[src/rtl/elevator_scan_controller.sv]
// Per-car motion and door sequencer: accumulates floor requests and serves them
// with a LOOK direction policy, stepping the car in half-floor units.
module elevator_scan_controller #(
  parameter int NUM_FLOORS    = 6,
  parameter int TRAVEL_CYCLES = 4,
  parameter int DOOR_CYCLES   = 8,
  parameter int POS_W         = $clog2(2*NUM_FLOORS-1)
) (
  input  logic                  clk,
  input  logic                  n_rst,
  input  logic [NUM_FLOORS-1:0] req_set,
  input  logic                  door_hold,
  output logic [NUM_FLOORS-1:0] pending,
  output logic [POS_W-1:0]      position,
  output logic                  direction,
  output logic                  moving,
  output logic                  door_open,
  output logic                  arrive
);

  localparam int STEP_W  = $clog2(TRAVEL_CYCLES + 1);
  localparam int DWELL_W = $clog2(DOOR_CYCLES + 1);
  localparam logic [STEP_W-1:0]  STEP_LOAD  = STEP_W'(TRAVEL_CYCLES - 1);
  localparam logic [DWELL_W-1:0] DWELL_LOAD = DWELL_W'(DOOR_CYCLES - 1);

  typedef enum logic [1:0] {
    IDLE      = 2'd0,
    MOVING    = 2'd1,
    DOOR_OPEN = 2'd2
  } state_t;

  state_t                  state_q, state_d;
  logic [POS_W-1:0]        position_q, position_d;
  logic                    direction_q, direction_d;
  logic [NUM_FLOORS-1:0]   pending_q, pending_d;
  logic [STEP_W-1:0]       step_q, step_d;
  logic [DWELL_W-1:0]      dwell_q, dwell_d;
  logic                    arrive_q, arrive_d;

  logic [POS_W-1:0]        step_pos;
  logic [NUM_FLOORS-1:0]   clr;
  logic [NUM_FLOORS-1:0]   cur_mask;
  logic [NUM_FLOORS-1:0]   eval_mask;
  logic                    eval_above, eval_below;
  logic                    open_req, try_depart;
  logic                    ahead, behind;
  int                      cur_floor, eval_floor;

  function automatic logic [NUM_FLOORS-1:0] floor_mask(input int floor);
    logic [NUM_FLOORS-1:0] m;
    m = '0;
    for (int i = 0; i < NUM_FLOORS; i++) begin
      if (i == floor) m[i] = 1'b1;
    end
    return m;
  endfunction

  function automatic logic any_above(input logic [NUM_FLOORS-1:0] req, input int floor);
    logic r;
    r = 1'b0;
    for (int i = 0; i < NUM_FLOORS; i++) begin
      if (i > floor) r = r | req[i];
    end
    return r;
  endfunction

  function automatic logic any_below(input logic [NUM_FLOORS-1:0] req, input int floor);
    logic r;
    r = 1'b0;
    for (int i = 0; i < NUM_FLOORS; i++) begin
      if (i < floor) r = r | req[i];
    end
    return r;
  endfunction

  always_ff @(posedge clk) begin
    if (!n_rst) begin
      state_q     <= IDLE;
      position_q  <= '0;
      direction_q <= 1'b1;
      pending_q   <= '0;
      step_q      <= '0;
      dwell_q     <= '0;
      arrive_q    <= 1'b0;
    end else begin
      state_q     <= state_d;
      position_q  <= position_d;
      direction_q <= direction_d;
      pending_q   <= pending_d;
      step_q      <= step_d;
      dwell_q     <= dwell_d;
      arrive_q    <= arrive_d;
    end
  end

  // Floor evaluation happens against the current floor, or against the floor
  // just reached when a step lands on an even position.
  always_comb begin
    state_d     = state_q;
    position_d  = position_q;
    direction_d = direction_q;
    step_d      = step_q;
    dwell_d     = dwell_q;
    arrive_d    = 1'b0;
    clr         = '0;
    open_req    = 1'b0;
    try_depart  = 1'b0;
    ahead       = 1'b0;
    behind      = 1'b0;

    cur_floor  = int'(position_q >> 1);
    cur_mask   = floor_mask(cur_floor);
    step_pos   = direction_q ? position_q + 1'b1 : position_q - 1'b1;
    eval_floor = cur_floor;

    case (state_q)
      IDLE: begin
        if ((pending_q & cur_mask) != '0) open_req = 1'b1;
        else                              try_depart = 1'b1;
      end
      MOVING: begin
        if (step_q != '0) begin
          step_d = step_q - 1'b1;
        end else begin
          position_d = step_pos;
          step_d     = STEP_LOAD;
          if (!step_pos[0]) begin
            eval_floor = int'(step_pos >> 1);
            if ((pending_q & floor_mask(eval_floor)) != '0) open_req = 1'b1;
            else                                            try_depart = 1'b1;
          end
        end
      end
      DOOR_OPEN: begin
        clr = cur_mask;
        if (door_hold || ((req_set & cur_mask) != '0)) dwell_d = DWELL_LOAD;
        else if (dwell_q != '0)                         dwell_d = dwell_q - 1'b1;
        else                                            try_depart = 1'b1;
      end
      default: state_d = IDLE;
    endcase

    eval_mask  = floor_mask(eval_floor);
    eval_above = any_above(pending_q, eval_floor);
    eval_below = any_below(pending_q, eval_floor);

    if (open_req) begin
      state_d  = DOOR_OPEN;
      dwell_d  = DWELL_LOAD;
      arrive_d = 1'b1;
      clr      = clr | eval_mask;
    end else if (try_depart) begin
      ahead  = direction_q ? eval_above : eval_below;
      behind = direction_q ? eval_below : eval_above;
      if (ahead) begin
        state_d = MOVING;
        step_d  = STEP_LOAD;
      end else if (behind) begin
        state_d     = MOVING;
        direction_d = ~direction_q;
        step_d      = STEP_LOAD;
      end else begin
        state_d = IDLE;
      end
    end

    pending_d = (pending_q | req_set) & ~clr;
  end

  assign pending   = pending_q;
  assign position  = position_q;
  assign direction = direction_q;
  assign moving    = (state_q == MOVING);
  assign door_open = (state_q == DOOR_OPEN);
  assign arrive    = arrive_q;

endmodule

[config.mk]
export PLATFORM = ihp-sg13g2
export DESIGN_NAME = elevator_scan_controller
export DESIGN_NICKNAME = d
export VERILOG_FILES = /design/src/rtl/elevator_scan_controller.sv
export SDC_FILE = /design/constraint.sdc
export NUM_CORES = 1
export LEC_CHECK = 0
export BUFFER_PORTS_ARGS = -buffer_cell sg13g2_buf_2
export CAP_MARGIN = 20
export CELL_PAD_IN_SITES_DETAIL_PLACEMENT = 1
export CELL_PAD_IN_SITES_GLOBAL_PLACEMENT = 2
export CORE_MARGIN = 18
export CORE_UTILIZATION = 38
export DETAILED_ROUTE_END_ITERATION = 12
export GPL_TIMING_DRIVEN = 0
export PLACE_DENSITY_LB_ADDON = 0.2
export SLEW_MARGIN = 20
export SYNTH_ARGS = -nofsm -noshare
export SYNTH_HDL_FRONTEND = slang
export SYNTH_SLANG_ARGS = --single-unit
[constraint.sdc]
create_clock -name clk -period 1.46 [get_ports clk]
set_input_delay 0.438 -clock clk [delete_from_list [all_inputs] [get_ports clk]]
set_output_delay 0.438 -clock clk [all_outputs]
set_load 0.01 [all_outputs]
==> results of run 1 <==
## metal layers
layer	share of wire [%]	vias up	global-route usage, %
Metal5	0	-	0
Metal1	-	967	-
Metal2	57	872	19.6
Metal4	1.6	0	0
Metal3	42	34	10.6
## critical path: cells and delay by family, from the launching register on
family | cells | cell delay [ns]
AO/OA/AOI/OAI | 3 | 0.41
AND/OR/NAND/NOR | 3 | 0.18
buffers and inverters | 7 | 0.60
flip-flops | 1 | 0.23
## how the worst max path moves through the flow
stage | start | to | cells after the start
final | position[1] | dwell_q[2] | 13
after global routing | position[1] | pending[1] | 11
after CTS | position[1] | state_q[0] | 11
after detailed placement | position[1] | direction | 10
after global placement | direction | pending[1] | 8
after floorplan | direction | pending[5] | 8
## synth_stat cells, types with 3 or more instances
| library cell | count | area share [%] |
|---|---|---|
| xnor2_1 | 6 | 2.8 |
| nor2b_1 | 9 | 2.6 |
| a22oi_1 | 11 | 3.8 |
| nor3_1 | 5 | 1.5 |
| a21o_1 | 6 | 2.4 |
| buf_4 | 3 | 1.4 |
| mux2_1 | 7 | 4.1 |
| o21ai_1 | 19 | 5.5 |
| nand3_1 | 7 | 2.0 |
| a21oi_1 | 19 | 5.5 |
| nand2_1 | 14 | 3.3 |
| and2_1 | 7 | 2.0 |
| nand2b_1 | 5 | 1.5 |
| a221oi_1 | 10 | 4.7 |
| mux2_2 | 3 | 1.9 |
| dfrbpq_1 | 21 | 33 |
| nand3b_1 | 5 | 2.0 |
| nor2_1 | 14 | 3.3 |
| buf_1 | 3 | 0.70 |
| or2_1 | 7 | 2.0 |
| inv_1 | 8 | 1.4 |
| and3_1 | 3 | 1.2 |
## repair_timing
action / 4_1_cts / 5_1_grt
pin swaps: 27 / 17
gates resized for setup: 35 / 16
setup buffers: 29 / 12
hold endpoints to repair: 0 / 0
endpoints found under the setup margin: 17 / 17
## metrics by stage
| stage | utilization [%] | setup slack [ns] | hold WS (ns) |
|---|---|---|---|
| after floorplan | - | 0.0761 | 0.269 |
| after global placement | 44.1 | -0.289 | 0.285 |
| after detailed placement | 45.1 | -0.670 | 0.297 |
| after CTS | 52.0 | -0.0587 | 0.311 |
| after global routing | 54.1 | -0.230 | 0.327 |
| final | 54.1 | -0.110 | 0.310 |
## registers in the layout, summed over array words and instances, names as in the netlist
register and count:
step_q 3, arrive 1, pending 6, direction 1, position 4, state_q 2
dwell_q 4
## power groups by stage
| stage | Clock, mW | Combinational [mW] | Sequential, mW |
|---|---|---|---|
| after floorplan | 0 | 0.443 | 0.990 |
| after global placement | 0 | 0.602 | 0.998 |
| after detailed placement | 0 | 0.619 | 1.00 |
| after CTS | 0.299 | 0.739 | 0.990 |
| after global routing | 0.324 | 0.890 | 1.00 |
| final | 0.288 | 0.813 | 0.992 |
## cell usage in the layout (no fill, tap or decap), types with 10 or more instances in the layout
master	count
o21ai_1	19
nand2_1	13
nor2_1	12
tiehi	21
a21oi_1	11
buf_1	35
buf_2	35
a221oi_1	10
dfrbpq_1	17
inv_1	10
a22oi_1	11
## cells by family (layout without fill, tap and decap cells)
family                 after synthesis  after routing  synth area share (%)
AND/OR/NAND/NOR                     87             87                  26.4
AO/OA/AOI/OAI                       65             65                  22.0
flip-flops                          21             21                  33.0
buffers and inverters               21            103                  8.67
multiplexers                        10             10                  6.00
XOR/XNOR                             8              8                  3.73
other                                1             21                 0.233
## layout make-up
class	count	area, µm²
Clock buffer	5	72.6
Timing Repair Buffer	74	784
Multi-Input combinational cell	170	1870
Clock inverter	3	16.3
Sequential cell	21	1040
Inverter	10	63.5
Fill cell	566	3600
Buffer	11	245
Tie cell	21	152
==> metrics.csv, run 1 <==
stage;metric;value;unit
run_status;status;finished with violations;
run_status;violations;setup timing;
worst_hold_path;hold_depth;2;
timing;fin_crit_sh;108;%
critical_path;rr_startpoint;position[1];
timing;setup_slack;-0.110;ns
global_routing;grt_overflow;0;
pwr;power.density;493;nW/µm²
critical_path;rrSetupSlack;-0.11;ns
placed_design;io_buffers;22;
timing;maxSlewHeadroom;90.2;%
clocking;root_buffer;buf_4;
worst_hold_path;worstHoldEndpoint;dwell_q[3];
clocking;clk_path_buf_depth;2;
drt;wirelength;8.12;mm
pwr;p_int;1.45;mW
placed_design;gp_congestion;0.483;
critical_path;crit_type;flop to flop;
placed_design;dp_hpwl;5.77;mm
global_routing;grt_max_degree;9;
pwr;p_leak;220;nW
timing;setup_viol;17;
global_routing;grt_pass1_vias;1950;
floorplan;die_x;127;µm
drt;wl_metal4;129;µm
critical_path;rr_worst_depth;13;
yosys;ys_ff_latch;21;
finish;final_nets;323;
worst_hold_path;hold_path_class;flop to flop;
worst_hold_path;hp-start;dwell_q[3];
pwr;power.share.switching;30.5;%
yosys;ys_seq_area_share;33.0;%
run;max_cap_viol_count;0;
critical_path;crit_path_max_incr_delay;0.25;ns
critical_path;critPathLaunchType;flop;
clocking;cts.clk_slew.worst_paths;0.06;ns
pwr;combPwrFrac;38.8;%
finish;syn2layout_area_growth;36.1;%
drt;drc;0;
finish;instances_no_fill;315;
timing;tns;-1.28;ns
floorplan;coreArea;7850;µm²
floorplan;die_area;16000;µm²
drt;via_per_inst;5.95;
timing;hold_violations;0;
yosys;yosysUniqueCellTypes;37;
drt;drtIter0Drc;157;
drt;routed-via-count;1873;
pwr;power;2.09;mW
clocking;clock-sinks;21;
timing;drv_fanout;0;
floorplan;rows;23;
yosys;synth_cells;213;
timing;tightest_slew;0.245;ns
yosys;syn_area;3120;µm²
floorplan;io_pins;23;
critical_path;worstPathMaxFanout;8;
finish;drive_above_1_share;27.0;%
timing;slew_violations;0;
yosys;syn_area_per_cell;14.6;µm²
yosys;synth_ff_type;dfrbpq_1;
critical_path;cpMostUsedCell;buf_16;
pwr;power.share.clock;13.8;%
critical_path;critPathCaptureType;flop;
finish;diodes;0;
clocking;cts_made_buffers;5;
drt;ant_nets;0;
timing;fmax;637;MHz
critical_path;worstPathArrival;1.63;ns
drt;first_pass_iters;4;
global_routing;grt_use_total;7.25;%
timing;min_period;1.57;ns
yosys;synth_warnings;1;
floorplan;start_util;39.7;%
drt;wire_per_inst;25.8;µm
clocking;cts_tree;done;
timing;rsz0062_at_grt;true;
critical_path;path_cells;buf_16, buf_16, buf_16, buf_16, nand2_2, nand3_1, a221oi_1, buf_1, buf_8, buf_1, nand2_1, a22oi_1, a21oi_1;
drt;wl_metal2;4.60;mm
pwr;switchingPower;638;µW
timing;fin_worst_skew;0.0152;ns
critical_path;r2r_end;dwell_q[2];
global_routing;antenna_found_initial;0;
floorplan;die_h;127;µm
pwr;ir_drop;0.00485;V
drt;metal3_length;3.40;mm
clocking;clk_latency;0.20;ns
floorplan;nWellTaps;0;
clocking;holdBufCountCts;0;
clocking;htree_levels;2;
critical_path;crit_path_top_delay_cell;a221oi_1;
placed_design;dp_cells;266;
pwr;seq_power_share;47.4;%
placed_design;place_area;3540;µm²
global_routing;grt_pass1_wl;12.8;mm
critical_path;crit_required;1.52;ns
finish;design_area;4240;µm²
Power figures use the tool's default switching activity.
==> run 2: changes to the inputs <==
Settings changed: ABC_AREA set to 1, BUFFER_PORTS_ARGS -buffer_cell sg13g2_buf_2 to unset, CAP_MARGIN 20 to 10, DONT_BUFFER_PORTS set to 1.
==> run 2 against run 1 <==
The flow still finishes with violations (setup timing). First-iteration DRC count is 58% lower. Combinational power is 89% higher. Clock power is 5% lower. Design area is 11% lower. Sequential power is 12% higher. Die area is 9.4% lower. Via count is 6.0% lower. Critical path depth is 3 higher. Global-route usage is 0.35 points higher. Highest routed layer unchanged.
==> metrics.csv, run 2 <==
stage;metric;value;unit
placed_design;pre_cts_ws;-0.496;ns
drt;first_pass_iters;4;
finish;mostFrequentLayoutCells;61 x buf_1, 29 x nand2_1, 24 x inv_1;
finish;diodes;0;
pwr;combPwrFrac;52.6;%
placed_design;dp_hpwl;4.95;mm
yosys;yosys.area.top_type;dfrbpq_1;
yosys;yosysMostFrequentCell;nand2_1;
finish;final_common_cell;buf_1;
drt;wirelength;7.95;mm
timing;setup_viol;19;
pwr;p_int;1.79;mW
clocking;clk_latency;0.19;ns
drt;wl_metal4;323;µm
pwr;ir_drop;0.00753;V
critical_path;worstPathArrival;1.79;ns
timing;hold_violations;0;
worst_hold_path;hold_depth;2;
drt;wl_metal2;4.76;mm
critical_path;crit_path_max_incr_delay;0.21;ns
clocking;cts_made_buffers;5;
floorplan;die_h;120;µm
run_status;violations;setup timing;
yosys;yosysUniqueCellTypes;27;
finish;drive_above_1_share;23.5;%
worst_hold_path;hold_path_class;flop to flop;
global_routing;grt_max_degree;9;
critical_path;critical-path-top-delay-family;simple AND/OR/NAND/NOR gates;
floorplan;start_util;38.8;%
global_routing;grt_pass1_vias;1818;
drt;metal3_length;2.87;mm
floorplan;die_x;120;µm
drt;drtIter0Drc;66;
global_routing;antenna_found_initial;0;
clocking;holdBufCountCts;0;
critical_path;critPathCaptureType;flop;
timing;fmax;581;MHz
clocking;cts.clk_slew.worst_paths;0.05;ns
yosys;ys_ff_latch;21;
yosys;syn_area;2710;µm²
timing;drv_fanout;0;
critical_path;cp.depth;16;
global_routing;grt_use_total;7.60;%
critical_path;crit_type;flop to flop;
timing;fin_worst_skew;0.00615;ns
critical_path;rr_worst_depth;16;
yosys;synth_top_area_share;37.9;%
drt;wire_per_inst;24.6;µm
timing;setup_slack;-0.262;ns
pwr;p_leak;183;nW
pwr;power.density;770;nW/µm²
yosys;synth_cells;220;
placed_design;dp_cells;244;
finish;syn2layout_area_growth;40.0;%
floorplan;coreArea;6990;µm²
critical_path;crit_required;1.53;ns
clocking;root_buffer;buf_4;
timing;fin_crit_sh;118;%
critical_path;rrSetupSlack;-0.26;ns
critical_path;cp_num_buf_inv;6;
finish;largest_reg_flops;6;
floorplan;rows;22;
pwr;switchingPower;1.13;mW
global_routing;grt_pass1_wl;12.0;mm
timing;rsz0062_at_grt;true;
clocking;htree_levels;2;
floorplan;nWellTaps;0;
clocking;clk_path_buf_depth;2;
yosys;syn_area_per_cell;12.3;µm²
yosys;synth_ff_type;dfrbpq_1;
drt;ant_nets;0;
global_routing;grt_overflow;0;
pwr;power.share.clock;9.4;%
pwr;seq_power_share;38.0;%
yosys;synth_commonest_cells;41 x nand2_1, 29 x inv_1, 21 x dfrbpq_1, 21 x nand3_1, 19 x nor2_1;
yosys;synth_area_leaders;dfrbpq_1 38%, nand2_1 11%, nand3_1 7.0%;
yosys;ys_seq_area_share;37.9;%
timing;min_period;1.72;ns
clocking;cts_tree;done;
floorplan;io_pins;23;
drt;drc;0;
run;max_cap_viol_count;0;
drt;routed-via-count;1761;
run_status;status;finished with violations;
timing;maxSlewHeadroom;90.9;%
finish;final_nets;331;
floorplan;die_area;14500;µm²
critical_path;path_cells;buf_8, buf_8, xnor2_1, inv_1, nand3_1, nand3_1, buf_1, nand4_1, buf_2, nand2_1, a21oi_2, nor2_2, nand2_2, nand2_2, buf_1, a21oi_2;
critical_path;worstPathMaxFanout;6;
placed_design;gp_congestion;0.450;
clocking;clock-sinks;21;
placed_design;io_buffers;0;
drt;via_per_inst;5.45;
timing;tns;-3.37;ns
timing;slew_violations;0;
timing;tightest_slew;0.228;ns
finish;instances_no_fill;323;
critical_path;critPathLaunchType;flop;
yosys;synth_warnings;1;
pwr;power.share.switching;38.7;%
critical_path;crit_path_top_delay_cell;dfrbpq_2;
==> run 2: per-layer routing <==
metal / global-route usage, % / part of all wire [%] / vias to the layer above
Metal5: 0 / 0 / -
Metal1: - / - / 923
Metal2: 21.1 / 60 / 794
Metal4: 0.232 / 4.1 / 0
Metal3: 10.4 / 36 / 44
==> run 2: worst register-to-register path: stages (launching register included) <==
cell and delay (ns):
dfrbpq_2 0.21, buf_8 0.09, buf_8 0.07, xnor2_1 0.12, inv_1 0.06, nand3_1 0.12, nand3_1 0.10, buf_1 0.09
nand4_1 0.10, buf_2 0.12, nand2_1 0.06, a21oi_2 0.07, nor2_2 0.08, nand2_2 0.09, nand2_2 0.07, buf_1 0.11
a21oi_2 0.05
==> run 2: power by group through the flow <==
stage	combinational [mW]	clock, mW	sequential [mW]
after floorplan	0.723	0	1.07
after global placement	0.906	0	1.11
after detailed placement	0.935	0	1.11
after CTS	1.31	0.285	1.11
after global routing	1.70	0.308	1.13
final	1.54	0.275	1.11
==> run 2: worst paths after layout <==
| path | start | end |
|---|---|---|
| min reg2reg | dwell_q[3] | dwell_q[3] |
| min | dwell_q[3] | dwell_q[3] |
| max reg2reg | direction | step_q[0] |
| max | direction | step_q[0] |
==> run 2: final cells by class <==
class / instances / area (µm²)
Buffer: 5 / 68.9
Clock buffer: 5 / 72.6
Clock inverter: 3 / 16.3
Fill cell: 531 / 3190
Inverter: 30 / 194
Multi-Input combinational cell: 163 / 1610
Sequential cell: 21 / 1040
Tie cell: 21 / 152
Timing Repair Buffer: 75 / 640
==> run 2: through the flow <==
stage / cell area, µm² / hold slack (ns) / utilization (%) / power (mW)
2_1_floorplan: 2880 / 0.258 / - / 1.79
3_3_place_gp: 2880 / 0.274 / 41.2 / 2.01
3_5_place_dp: 2900 / 0.283 / 41.6 / 2.04
4_1_cts: 3590 / 0.296 / 51.4 / 2.71
5_1_grt: 3800 / 0.316 / 54.4 / 3.13
6_report: 3800 / 0.299 / 54.4 / 2.92
==> run 2: timing repair <==
| action | CTS | global route |
|---|---|---|
| endpoints found under the setup margin | 17 | 21 |
| setup buffers | 58 | 19 |
| gates resized for setup | 37 | 22 |
| pin swaps | 18 | 22 |
| endpoints found under the hold margin | 0 | 0 |
==> run 2: logic make-up after synthesis <==
family | synth area share [%]
and+or+nand+nor | 37.6
xor gates and xnor gates | 3.21
DFF | 37.9
other | 0.268
AOI/OAI and AO/OA | 13.4
buffers and inverters | 7.56
